--- config.mk ---
export PLATFORM = asap7
export DESIGN_NAME = spi_adc_responder
export DESIGN_NICKNAME = d
export VERILOG_FILES = /design/src/rtl/spi_adc_pkg.sv /design/src/rtl/spi_sync_edge.sv /design/src/rtl/spi_adc_responder.sv
export SDC_FILE = /design/constraint.sdc
export NUM_CORES = 1
export LEC_CHECK = 0
export BUFFER_PORTS_ARGS = -buffer_cell BUFx2_ASAP7_75t_R
export CAP_MARGIN = 20
export CORE_MARGIN = 1
export CORE_UTILIZATION = 40
export CORNER = WC
export DETAILED_ROUTE_END_ITERATION = 12
export GPL_TIMING_DRIVEN = 0
export SETUP_SLACK_MARGIN = 15.0
export SLEW_MARGIN = 10
export SYNTH_ARGS = -nofsm -noshare
export SYNTH_HDL_FRONTEND = slang
export SYNTH_SLANG_ARGS = --single-unit
--- constraint.sdc ---
# times in ps, capacitances in fF
create_clock -name clk -period 1100 [get_ports clk]
set_clock_uncertainty 10 [all_clocks]
set_input_delay 55 -clock clk [delete_from_list [all_inputs] [get_ports clk]]
set_output_delay 55 -clock clk [all_outputs]
set_load 0.5 [all_outputs]
--- src/rtl/spi_adc_pkg.sv ---
// Shared types and constants for the SPI ADC responder.
// The frame is a short command header followed by one sample.
package spi_adc_pkg;

    localparam int CMD_BITS_DEF = 4;
    localparam int DATA_W_DEF   = 12;
    localparam int FRAME_BITS   = CMD_BITS_DEF + DATA_W_DEF;

    typedef enum logic [1:0] {
        IDLE,
        CMD,
        DATA,
        DONE
    } state_t;

endpackage

--- src/rtl/spi_sync_edge.sv ---
// Multi-stage synchronizer for an asynchronous pin.
// Provides the synchronized level and single-cycle rise/fall pulses.
module spi_sync_edge #(
    parameter int   STAGES  = 2,
    parameter logic RST_VAL = 1'b0
) (
    input  logic clk,
    input  logic rst_n,
    input  logic din,
    output logic level,
    output logic rise,
    output logic fall
);

    logic [STAGES:0] chain;

    always_ff @(posedge clk or negedge rst_n) begin
        if (!rst_n) begin
            chain <= {(STAGES + 1){RST_VAL}};
        end else begin
            chain <= {chain[STAGES-1:0], din};
        end
    end

    assign level = chain[STAGES-1];
    assign rise  = chain[STAGES-1] & ~chain[STAGES];
    assign fall  = ~chain[STAGES-1] & chain[STAGES];

endmodule

--- src/rtl/spi_adc_responder.sv ---
// SPI mode-0 slave emulating a two-channel ADC: 4-bit command in,
// selected sample out on MISO, MSB first.
module spi_adc_responder
    import spi_adc_pkg::*;
#(
    parameter int DATA_W      = DATA_W_DEF,
    parameter int CMD_BITS    = CMD_BITS_DEF,
    parameter int SYNC_STAGES = 2
) (
    input  logic              clk,
    input  logic              rst_n,
    input  logic              sck,
    input  logic              cs_n,
    input  logic              mosi,
    input  logic [DATA_W-1:0] sample_ch0,
    input  logic [DATA_W-1:0] sample_ch1,
    output logic              miso,
    output logic              miso_oe,
    output logic              channel,
    output logic              frame_done,
    output logic              frame_err
);

    localparam int FRAME_LEN = CMD_BITS + DATA_W;
    localparam int CW        = $clog2(FRAME_LEN + 1);
    localparam int IW        = $clog2(DATA_W);
    localparam int WW        = $clog2(SYNC_STAGES + 2);

    state_t state;
    state_t state_nx;

    logic sck_lvl_unused;
    logic sck_rise;
    logic sck_fall;
    logic cs_lvl;
    logic cs_rise;
    logic cs_fall;
    logic [SYNC_STAGES-1:0] mosi_sync;
    logic mosi_s;

    logic [WW-1:0] warm;
    logic armed;
    logic start;

    logic [CW-1:0] bit_cnt;
    logic start_ok;
    logic sel;
    logic [DATA_W-1:0] shadow0;
    logic [DATA_W-1:0] shadow1;
    logic [DATA_W-1:0] cur_word;
    logic [IW-1:0] idx;

    logic miso_nx;
    logic done_nx;
    logic err_nx;

    spi_sync_edge #(
        .STAGES  (SYNC_STAGES),
        .RST_VAL (1'b0)
    ) u_sck_sync (
        .clk   (clk),
        .rst_n (rst_n),
        .din   (sck),
        .level (sck_lvl_unused),
        .rise  (sck_rise),
        .fall  (sck_fall)
    );

    spi_sync_edge #(
        .STAGES  (SYNC_STAGES),
        .RST_VAL (1'b1)
    ) u_cs_sync (
        .clk   (clk),
        .rst_n (rst_n),
        .din   (cs_n),
        .level (cs_lvl),
        .rise  (cs_rise),
        .fall  (cs_fall)
    );

    always_ff @(posedge clk or negedge rst_n) begin
        if (!rst_n) begin
            mosi_sync <= '0;
        end else begin
            mosi_sync <= {mosi_sync[SYNC_STAGES-2:0], mosi};
        end
    end

    assign mosi_s = mosi_sync[SYNC_STAGES-1];

    // A CS that was already low when reset released must not start a
    // frame: wait for the chain to refill and see CS high first.
    always_ff @(posedge clk or negedge rst_n) begin
        if (!rst_n) begin
            warm  <= '0;
            armed <= 1'b0;
        end else begin
            if (warm != WW'(SYNC_STAGES)) begin
                warm <= warm + 1'b1;
            end
            if (warm == WW'(SYNC_STAGES) && cs_lvl) begin
                armed <= 1'b1;
            end
        end
    end

    assign start    = cs_fall & armed & (state == IDLE);
    assign cur_word = sel ? shadow1 : shadow0;
    assign idx      = IW'(CW'(FRAME_LEN - 1) - bit_cnt);
    assign miso_oe  = ~cs_lvl;

    always_ff @(posedge clk or negedge rst_n) begin
        if (!rst_n) begin
            state <= IDLE;
        end else begin
            state <= state_nx;
        end
    end

    always_comb begin
        state_nx = state;
        unique case (state)
            IDLE: begin
                if (start) state_nx = CMD;
            end
            CMD: begin
                if (cs_rise) begin
                    state_nx = IDLE;
                end else if (sck_rise && bit_cnt == CW'(CMD_BITS - 1)) begin
                    state_nx = DATA;
                end
            end
            DATA: begin
                if (cs_rise) begin
                    state_nx = IDLE;
                end else if (sck_rise && bit_cnt == CW'(FRAME_LEN - 1)) begin
                    state_nx = DONE;
                end
            end
            DONE: begin
                if (cs_rise) state_nx = IDLE;
            end
            default: state_nx = IDLE;
        endcase
    end

    always_comb begin
        done_nx = cs_rise & (state == DONE) & start_ok;
        err_nx  = cs_rise & (((state == DONE) & ~start_ok) |
                             (state == CMD) | (state == DATA));
        miso_nx = miso;
        if (state_nx != DATA) begin
            miso_nx = 1'b0;
        end else if (sck_fall) begin
            miso_nx = start_ok & cur_word[idx];
        end
    end

    always_ff @(posedge clk or negedge rst_n) begin
        if (!rst_n) begin
            bit_cnt    <= '0;
            start_ok   <= 1'b0;
            sel        <= 1'b0;
            shadow0    <= '0;
            shadow1    <= '0;
            miso       <= 1'b0;
            channel    <= 1'b0;
            frame_done <= 1'b0;
            frame_err  <= 1'b0;
        end else begin
            if (state == IDLE) begin
                bit_cnt <= '0;
            end else if ((state == CMD || state == DATA) && sck_rise) begin
                bit_cnt <= bit_cnt + 1'b1;
            end
            if (start) begin
                shadow0  <= sample_ch0;
                shadow1  <= sample_ch1;
                start_ok <= 1'b0;
                sel      <= 1'b0;
            end
            if (state == CMD && sck_rise && bit_cnt == CW'(0)) begin
                start_ok <= mosi_s;
            end
            if (state == CMD && sck_rise && bit_cnt == CW'(1)) begin
                sel <= mosi_s;
            end
            if (done_nx) begin
                channel <= sel;
            end
            miso       <= miso_nx;
            frame_done <= done_nx;
            frame_err  <= err_nx;
        end
    end

endmodule
==> metrics, run 1 <==
worst-case setup slack after placement=678.7 ps; hold worst-path end=shadow1[1]$_DFFE_PN0P_; post-synthesis cell count=228; Sw Ratio=0.3195; endpoint required time on the critical path=1147 ps; WL per Instance=1.437 um; most repeated cell in the gate-level netlist after synthesis=DFFASRHQNx1_ASAP7_75t_R; cell with the largest stage delay on the worst path=DFFASRHQNx1_ASAP7_75t_R; power share of the sequential group=0.471; arrival time worst endpoint=473 ps; GPL Wtd Cong=0.5399; number of nets in the finished design=390; all-layer global routing usage=0.06422; leading post-synthesis cells by cell area=DFFASRHQNx1_ASAP7_75t_R, AO21x1_ASAP7_75t_R, NAND2x1_ASAP7_75t_R; via count of the first global-routing pass=2332; Core ar.=81.31 um2; TritonCTS clock tree=built; Max-slew headroom=0.5363; capturing point of the worst reg2reg path=bit_cnt[3]$_DFFE_PN0P_; Final Worst Setup Slack=674.0 ps; number of maximum-capacitance violations=0; Worst-Skew Late Latency=83 ps; most used flip-flop cell after synthesis=DFFASRHQNx1_ASAP7_75t_R; Switching Power=0.03055 mW; height of the die=11.17 um; Power, Total=0.09563 mW; number of I/O pins=34; HPWL after detailed placement=446 um; overall die area=124.9 um2; number of diodes=0; final slew viol count=0; GR Layer Usage M3=0.1318; Combinational Power Share=0.317; share of power burned in the clock network=0.211; sequential-to-total area share from yosys stat=0.5405; DR WL M4=41 um; count of endpoints failing setup in the final report=0; Area growth syn-to-layout=31.83%; internal power=0.06465 mW; clock buffer count from CTS=5; number of instances resized during post-cts repair=0; area of the mapped netlist=33.67 um2; Avg Vias per Cell=5.617; Min-Delay Startpoint=sample_ch1[1]; drt first pass iters=3; GRT Residual Overflow=0; worst-case register-to-register setup slack=674 ps; cell depth of the worst flop-to-flop path=7; Initial Util=0.4140; most used cell along the critical path=OR3x1_ASAP7_75t_R; endpoint type of the worst setup path=flip-flop; top cells by count, synth=DFFASRHQNx1_ASAP7_75t_R, INVx1_ASAP7_75t_R, AO21x1_ASAP7_75t_R; count of H-tree levels built during CTS=2; Leakage=426.7 nW; actual slew at the worst max-slew pin=148.4 ps; fraction of final layout cells sized beyond drive strength 1=0.3895; final cell utilization of the core=0.5458; largest net degree at the start of global routing=26; class of the tightest hold or removal check=in -> reg; total DRC errors in the routed layout=0; horizontal die dimension=11.17 um; minimum clock period=426.0 ps; peak fanout along the critical path=9; worst hold path cell count=3; Num Clock Sinks=48; count of final hold-check violations=0; Max Clk Rate=2.348 GHz; Detail Route M3 WL=300 um; share of synthesized flip-flops with an asynchronous set or reset=1.000; count of buffers from port buffering=33; highest cell delay on the worst timing path=97 ps; number of distinct library cells after synthesis=24; clock root buffer master=BUFx2_ASAP7_75t_R; std cell rows=33; initial DRC count=80; run status=finished clean; routed via count=2404; number of synthesized register bits=48; setup repair after global routing missed its margin=no; final critical-path share of the clock period=0.3873; clock-pin slew on the worst setup and hold paths=65 ps; reg-to-reg critical path startpoint=state[1]$_DFF_PN0_; average footprint of a synthesized cell=0.1477 um2; worst-case clock buffer depth=2; VDD IR-drop max=656.2 uV; Pwr Density=2155 nW/um2; library cell occupying the most area in the post-synthesis netlist=DFFASRHQNx1_ASAP7_75t_R; M4 track utilization from global routing=0.02273; critical-path cell list=BUFx4f -> NOR2x1 -> OR3x1 -> OR3x1 -> OR2x2 -> NAND2x1 -> AND3x2; first-pass GRT wire length=1040 um; kind of critical path=reg -> reg; wl on M2=253 um; Setup TNS Final=0 ps; count of antenna-violating nets left after detailed routing=0; final wirelength=615 um; highest-utilization routing layer at the global route stage=M2; post-synth top area share=0.5405; Worst setup SP type=flip-flop; GR Util M2=0.1433; Yosys warning count=1
==> critical path, delay by kind of cell, from the launching register on <==
| kind | cells | cell delay [ps] |
|---|---|---|
| buf+inv | 1 | 41 |
| flops | 1 | 97 |
| simple gates | 6 | 252 |
==> per-layer routing <==
layer | vias up | part of all wire
M1 | 963 | -
M2 | 1318 | 0.41
M3 | 102 | 0.49
M4 | 21 | 0.067
M5 | 0 | 0.031
M6 | 0 | 0
M7 | - | 0
==> cells by family (layout without fill, tap and decap cells) <==
family / count (synthesis) / in the layout / share of synthesized area
and+or+nand+nor: 84 / 84 / 0.2274
AOI/OAI and AO/OA: 51 / 51 / 0.1520
DFF: 48 / 48 / 0.5405
buffers and inverters: 43 / 130 / 0.07406
other: 1 / 48 / 0.001299
xor gates and xnor gates: 1 / 1 / 0.004764
==> registers in the layout, indices dropped and copies added, names as in the netlist, 2 cells and up <==
name,cells
warm,2
bit_cnt,5
mosi_sync,2
shadow0,12
shadow1,12
state,2
u_sck_sync.chain,3
u_cs_sync.chain,3
==> power by group through the flow <==
stage                     Combinational (mW)  Sequential [mW]  Clock (mW)
after global placement                0.0276           0.0462           0
after floorplan                       0.0232           0.0456           0
final                                 0.0304           0.0451      0.0202
after detailed placement              0.0282           0.0461           0
after CTS                             0.0296           0.0451      0.0208
after global routing                  0.0323           0.0455      0.0218
==> cell usage in the layout, fill, tap and decap left out, drive strengths merged <==
cell	instances
AND2	14
AND3	9
AND4	2
AND5	4
AO21	27
AOI22	3
BUF	97
DFFASRHQN	48
INV	33
NAND2	19
NOR2	19
OA21	9
OA211	11
OAI21	1
OR2	7
OR3	4
OR4	6
TIEHI	48
XOR2	1
==> final cells by class <==
type	count	area, um2
multi-input cells	136	12.93
inverters	32	1.400
plain buffers	11	1.094
clock inverters	1	0.07290
fillers	451	36.93
clock buffers	7	0.6415
repair buffers	79	6.022
flip-flops and latches	48	18.20
tie cells	48	2.100
well taps	66	1.925
==> worst max path at each step <==
stage	depth (start not counted)	startpoint	slack, ps	endpoint
finish	7	state[1]$_DFF_PN0_	674	bit_cnt[3]$_DFFE_PN0P_
floorplan	7	state[1]$_DFF_PN0_	700	bit_cnt[3]$_DFFE_PN0P_
CTS	6	state[1]$_DFF_PN0_	675	shadow0[0]$_DFFE_PN0P_
detailed placement	6	bit_cnt[1]$_DFFE_PN0P_	679	miso$_DFFE_PN0P_
global placement	6	bit_cnt[1]$_DFFE_PN0P_	679	miso$_DFFE_PN0P_
global route	6	state[1]$_DFF_PN0_	660	shadow0[0]$_DFFE_PN0P_
==> stage by stage <==
step | hold slack (ps) | instance area (um2) | std cells
floorplan | 2.158 | 35.72 | 275
global placement | 51.86 | 40.05 | 374
detailed placement | 51.91 | 40.39 | 375
CTS | 0.2823 | 43.07 | 410
global route | 0.05342 | 44.38 | 428
finish | 3.443 | 44.38 | 428
==> timing repair <==
item	in CTS	in global routing
setup endpoints to repair	0	0
hold buffers	27	18
endpoints found under the hold margin	39	18
setup buffers	0	0
(Power assumes the default switching activity.)
==> inputs of run 2 (changes only) <==
==> constraint.sdc (replaced) <==
# times in ps, capacitances in fF
create_clock -name clk -period 344 [get_ports clk]
set_clock_uncertainty 10 [all_clocks]
set_input_delay 17.2 -clock clk [delete_from_list [all_inputs] [get_ports clk]]
set_output_delay 17.2 -clock clk [all_outputs]
set_load 0.5 [all_outputs]
==> metrics, run 2 (same netlist as run 1, synthesis figures left out) <==
cell depth of the worst flop-to-flop path=6 (was 7); violations in the final reports=negative setup slack; minimum clock period=402.7 ps (was 426.0 ps); Final Worst Setup Slack=-58.66 ps (was 674.0 ps); kind of critical path=reg -> reg (unchanged); Initial Util=0.4140 (unchanged); Setup TNS Final=-810.8 ps (was 0 ps); horizontal die dimension=11.17 um (unchanged); hold worst-path end=shadow1[11]$_DFFE_PN0P_ (was shadow1[1]$_DFFE_PN0P_); GRT Residual Overflow=0 (unchanged); Largest regs=shadow0 (12), shadow1 (12), bit_cnt (5) (unchanged); largest net degree at the start of global routing=24 (was 26); worst hold slack=13.71 ps (was 3.443 ps); std cell rows=33 (unchanged); all-layer global routing usage=0.07257 (was 0.06422); number of maximum-capacitance violations=0 (unchanged); class of the tightest hold or removal check=in -> reg (unchanged); overall die area=124.9 um2 (unchanged); clock-pin slew on the worst setup and hold paths=68 ps (was 65 ps); number of nets in the finished design=454 (was 390); first-pass GRT wire length=1168 um (was 1040 um); count of endpoints failing setup in the final report=34 (was 0); Max Clk Rate=2.483 GHz (was 2.348 GHz); Core ar.=81.31 um2 (unchanged); Area growth syn-to-layout=57.30% (was 31.83%); Worst setup SP type=flip-flop (unchanged); count of antenna-violating nets left after detailed routing=0 (unchanged); endpoint type of the worst setup path=flip-flop (unchanged); count of buffers from port buffering=33 (unchanged); count of H-tree levels built during CTS=2 (unchanged); Num Clock Sinks=48 (unchanged); final wirelength=714 um (was 615 um); capturing point of the worst reg2reg path=miso$_DFFE_PN0P_ (was bit_cnt[3]$_DFFE_PN0P_); via count of the first global-routing pass=2627 (was 2332); Leakage=610.0 nW (was 426.7 nW); reg-to-reg critical path startpoint=bit_cnt[1]$_DFFE_PN0P_ (was state[1]$_DFF_PN0_); clock root buffer master=BUFx2_ASAP7_75t_R (unchanged); setup repair after global routing missed its margin=yes (was no); final slew viol count=0 (unchanged); clock buffer count from CTS=5 (unchanged); final critical-path share of the clock period=1.171 (was 0.3873); Avg Vias per Cell=5.543 (was 5.617); initial DRC count=59 (was 80); drt first pass iters=3 (unchanged); endpoint required time on the critical path=425 ps (was 1147 ps); worst-case clock buffer depth=2 (unchanged); worst-case register-to-register setup slack=-59 ps (was 674 ps); Final Instance Area=52.95 um2 (was 44.38 um2); Cell Area, Placed=41.41 um2 (was 40.39 um2); routed via count=2727 (was 2404); actual slew at the worst max-slew pin=87.08 ps (was 148.4 ps); worst hold path cell count=5 (was 3); number of I/O pins=34 (unchanged); Min-Delay Startpoint=sample_ch1[11] (was sample_ch1[1]); Pwr Density=6465 nW/um2 (was 2155 nW/um2); Worst-Skew Late Latency=85 ps (was 83 ps); fraction of final layout cells sized beyond drive strength 1=0.5258 (was 0.3895); peak fanout along the critical path=6 (was 9); arrival time worst endpoint=484 ps (was 473 ps); height of the die=11.17 um (unchanged); run status=finished, violations left (was finished clean); commonest cells after routing, fill and taps aside=BUFx2_ASAP7_75t_R, DFFASRHQNx1_ASAP7_75t_R, TIEHIx1_ASAP7_75t_R (unchanged); total DRC errors in the routed layout=0 (unchanged); count of final hold-check violations=0 (unchanged); Max-slew headroom=0.7279 (was 0.5363); GPL Wtd Cong=0.5227 (was 0.5399); VDD IR-drop max=2540 uV (was 656.2 uV); WL per Instance=1.451 um (was 1.437 um); most common cell after layout, fill and taps aside=BUFx2_ASAP7_75t_R (unchanged); HPWL after detailed placement=453 um (was 446 um); number of diodes=0 (unchanged); TritonCTS clock tree=built (unchanged)
run 2: cell types whose count changed in the layout (fill, tap and decap cells not counted), sizes merged:
cell / before / now
BUF: 97 / 161
run 2: how the worst max path moves through the flow:
| stage | startpoint | endpoint | slack [ps] | depth (start not counted) |
|---|---|---|---|---|
| 6_report | bit_cnt[1]$_DFFE_PN0P_ | miso$_DFFE_PN0P_ | -59 | 6 |
| 3_5_place_dp | bit_cnt[1]$_DFFE_PN0P_ | miso$_DFFE_PN0P_ | -74 | 6 |
| 3_3_place_gp | bit_cnt[1]$_DFFE_PN0P_ | miso$_DFFE_PN0P_ | -75 | 6 |
| 4_1_cts | bit_cnt[1]$_DFFE_PN0P_ | miso$_DFFE_PN0P_ | -56 | 6 |
| 5_1_grt | sel$_DFFE_PN0P_ | miso$_DFFE_PN0P_ | -69 | 7 |
| 2_1_floorplan | bit_cnt[1]$_DFFE_PN0P_ | miso$_DFFE_PN0P_ | -56 | 6 |
run 2: report_power, final:
part / switching, mW / internal [mW] / total (mW)
Sequential: 0.0159 / 0.131 / 0.147
Clock: 0.0404 / 0.0281 / 0.0685
Combinational: 0.0528 / 0.0738 / 0.127
run 2: layout make-up:
| class | count | area (um2) |
|---|---|---|
| fillers | 425 | 28.36 |
| clock inverters | 1 | 0.07290 |
| multi-input cells | 136 | 14.68 |
| well taps | 66 | 1.925 |
| plain buffers | 11 | 1.925 |
| clock buffers | 7 | 0.7144 |
| repair buffers | 143 | 11.91 |
| inverters | 32 | 1.429 |
| flip-flops and latches | 48 | 18.20 |
| tie cells | 48 | 2.100 |
run 2: what timing repair did:
item	in CTS	in global routing
endpoints found under the setup margin	32	34
hold endpoints to repair	75	1
pin swaps	24	20
gates cloned	5	1
hold buffers	76	1
setup buffers	19	6
gates resized for setup	37	25
run 2: per-stage QoR:
step             util  setup WS [ps]  power (mW)  std cells
3_3_place_gp   0.5030         -75.24      0.2383        374
6_report       0.6512         -58.66      0.3424        492
5_1_grt        0.6512         -69.44      0.3544        492
4_1_cts        0.6322         -56.15      0.3330        484
3_5_place_dp   0.5092         -74.01      0.2401        376
2_1_floorplan       -         -56.16      0.2222        275
run 2: critical path, cell delays in order (launching register included):
cell                     delay [ps]
DFFASRHQNx1_ASAP7_75t_R         134
AND2x4_ASAP7_75t_R               50
OA211x2_ASAP7_75t_R              52
AO21x1_ASAP7_75t_R               35
OR4x1_ASAP7_75t_R                57
AND5x1_ASAP7_75t_R               35
OA21x2_ASAP7_75t_R               36
run 2: metal layers:
| metal | vias up | track usage | routed length (um) |
|---|---|---|---|
| M7 | - | 0 | 0 |
| M6 | 0 | 0 | 0 |
| M5 | 0 | 0.01922 | 22 |
| M4 | 22 | 0.02273 | 53 |
| M3 | 119 | 0.1533 | 367 |
| M2 | 1495 | 0.1580 | 270 |
| M1 | 1091 | - | - |
==> inputs of run 3 (changes only) <==
--- a/config.mk
+++ b/config.mk
@@ -10,9 +10,11 @@
 export CORE_MARGIN = 1
 export CORE_UTILIZATION = 40
 export CORNER = WC
+export CTS_BUF_LIST = BUFx2_ASAP7_75t_R BUFx4_ASAP7_75t_R BUFx8_ASAP7_75t_R
 export DETAILED_ROUTE_END_ITERATION = 12
 export GPL_TIMING_DRIVEN = 0
 export SETUP_SLACK_MARGIN = 15.0
+export SKIP_CTS_REPAIR_TIMING = 1
 export SLEW_MARGIN = 10
 export SYNTH_ARGS = -nofsm -noshare
 export SYNTH_HDL_FRONTEND = slang
==> metrics, run 3 (same netlist as run 1, synthesis figures left out) <==
Largest regs=shadow0 (12), shadow1 (12), bit_cnt (5) (unchanged); count of final hold-check violations=0 (unchanged); Setup TNS Final=-1017 ps (was -810.8 ps); run status=finished, violations left (unchanged); overall die area=124.9 um2 (unchanged); Initial Util=0.4140 (unchanged); Area growth syn-to-layout=54.96% (was 57.30%); TritonCTS clock tree=built (unchanged); via count of the first global-routing pass=2132 (was 2627); Max Clk Rate=2.503 GHz (was 2.483 GHz); count of endpoints failing setup in the final report=32 (was 34); std cell rows=33 (unchanged); clock buffer count from CTS=5 (unchanged); clock-pin slew on the worst setup and hold paths=66 ps (was 68 ps); HPWL after detailed placement=453 um (unchanged); cell with the largest stage delay on the worst path=DFFASRHQNx1_ASAP7_75t_R (unchanged); number of maximum-capacitance violations=0 (unchanged); number of non-filler instances in the completed layout=490 (was 492); count of antenna-violating nets left after detailed routing=0 (unchanged); Cell Area, Placed=41.41 um2 (unchanged); class of the tightest hold or removal check=in -> reg (unchanged); Final Instance Area=52.17 um2 (was 52.95 um2); count of H-tree levels built during CTS=2 (unchanged); WL per Instance=1.386 um (was 1.451 um); Final Worst Setup Slack=-55.46 ps (was -58.66 ps); height of the die=11.17 um (unchanged); critical-path cell list=INVx2 -> AND5x2 -> AND4x1 -> AO21x1 -> AND3x1 -> OA21x2 (was AND2x4 -> OA211x2 -> AO21x1 -> OR4x1 -> AND5x1 -> OA21x2); final critical-path share of the clock period=1.161 (was 1.171); kind of critical path=reg -> reg (unchanged); GRT Residual Overflow=0 (unchanged); peak fanout along the critical path=5 (was 6); total DRC errors in the routed layout=0 (unchanged); number of diodes=0 (unchanged); all-layer global routing usage=0.06103 (was 0.07257); Power, Total=0.3360 mW (was 0.3424 mW); minimum clock period=399.5 ps (was 402.7 ps); number of I/O pins=34 (unchanged); setup repair after global routing missed its margin=yes (unchanged); most common cell after layout, fill and taps aside=BUFx2_ASAP7_75t_R (unchanged); worst-case setup slack after placement=-74.01 ps (unchanged); final wirelength=679 um (was 714 um); highest cell delay on the worst timing path=131 ps (was 134 ps); actual slew at the worst max-slew pin=86.87 ps (was 87.08 ps); final slew viol count=0 (unchanged); cell count after placement=376 (unchanged); arrival time worst endpoint=448 ps (was 484 ps); first-pass GRT wire length=971 um (was 1168 um); Num Clock Sinks=48 (unchanged); GPL Wtd Cong=0.5227 (unchanged); Leakage=592.8 nW (was 610.0 nW); endpoint type of the worst setup path=flip-flop (unchanged); Max-slew headroom=0.7285 (was 0.7279); Pwr Density=6441 nW/um2 (was 6465 nW/um2); initial DRC count=31 (was 59); Filler Cell Count=434 (was 425); count of buffers from port buffering=33 (unchanged); Avg Vias per Cell=5.347 (was 5.543); horizontal die dimension=11.17 um (unchanged); number of nets in the finished design=452 (was 454); Worst setup SP type=flip-flop (unchanged); commonest cells after routing, fill and taps aside=BUFx2_ASAP7_75t_R, DFFASRHQNx1_ASAP7_75t_R, TIEHIx1_ASAP7_75t_R (unchanged); clock root buffer master=BUFx2_ASAP7_75t_R (unchanged); largest net degree at the start of global routing=24 (unchanged); routed via count=2620 (was 2727); drt first pass iters=3 (unchanged); Core ar.=81.31 um2 (unchanged); violations in the final reports=negative setup slack (unchanged); worst-case clock buffer depth=2 (unchanged); VDD IR-drop max=1989 uV (was 2540 uV); fraction of final layout cells sized beyond drive strength 1=0.5071 (was 0.5258); endpoint required time on the critical path=393 ps (was 425 ps); Worst-Skew Late Latency=84 ps (was 85 ps)
-- run 3: cell count changes in the layout (fill, tap and decap cells not counted), moves of 2 or more --
| cell | previous run | this run |
|---|---|---|
| BUFx3_ASAP7_75t_R | 7 | 4 |
| NOR2x1_ASAP7_75t_R | 8 | 14 |
| BUFx6f_ASAP7_75t_R | 20 | 18 |
| NOR2x2_ASAP7_75t_R | 11 | 5 |
| BUFx2_ASAP7_75t_R | 124 | 128 |
-- run 3: worst paths after layout --
kind | to | slack (ps) | startpoint | cells after the start
setup / recovery | miso$_DFFE_PN0P_ | -55 | u_sck_sync.chain[1]$_DFF_PN0_ | 6
hold / removal | shadow1[8]$_DFFE_PN0P_ | 14 | sample_ch1[8] | 5
setup reg to reg | miso$_DFFE_PN0P_ | -55 | u_sck_sync.chain[1]$_DFF_PN0_ | 6
hold reg to reg | u_sck_sync.chain[1]$_DFF_PN0_ | 50 | u_sck_sync.chain[0]$_DFF_PN0_ | 1
max in group asynchronous | u_cs_sync.chain[0]$_DFF_PN1_ | 190 | rst_n | 7
min in group asynchronous | channel$_DFFE_PN0P_ | 24 | rst_n | 6
-- run 3: critical path, delay by kind of cell (launching register included) --
family | cells | cell delay (ps)
and+or+nand+nor | 3 | 145
DFF | 1 | 131
AOI/OAI and AO/OA | 2 | 58
buffers and inverters | 1 | 29
-- run 3: final cells by class --
type	instances	area, um2	share of cell area
flip-flops and latches	48	18.20	0.3488
tie cells	48	2.100	0.04025
well taps	66	1.925	0.03689
plain buffers	11	1.925	0.03689
clock inverters	1	0.07290	0.001397
repair buffers	141	11.53	0.2211
multi-input cells	136	14.27	0.2736
clock buffers	7	0.7144	0.01369
inverters	32	1.429	0.02739
-- run 3: through the flow --
| stage | hold WS, ps | utilization |
|---|---|---|
| floorplan | -35.64 | - |
| global placement | 14.12 | 0.5030 |
| detailed placement | 9.980 | 0.5092 |
| CTS | -97.26 | 0.5189 |
| global route | 8.833 | 0.6416 |
| finish | 14.45 | 0.6416 |
-- run 3: report_power, final --
group / leakage [nW] / internal (mW) / total (mW) / switching (mW)
logic: 471 / 0.0708 / 0.122 / 0.0510
registers: 109 / 0.131 / 0.145 / 0.0145
clock network: 12.4 / 0.0281 / 0.0683 / 0.0402
-- run 3: metal layers --
metal / vias up / global-route usage / wire length (um)
M1: 1087 / - / -
M2: 1427 / 0.1362 / 267
M3: 84 / 0.1210 / 351
M4: 22 / 0.02338 / 38
M5: 0 / 0.01854 / 21
M6: 0 / 0 / 0
M7: - / 0 / 0
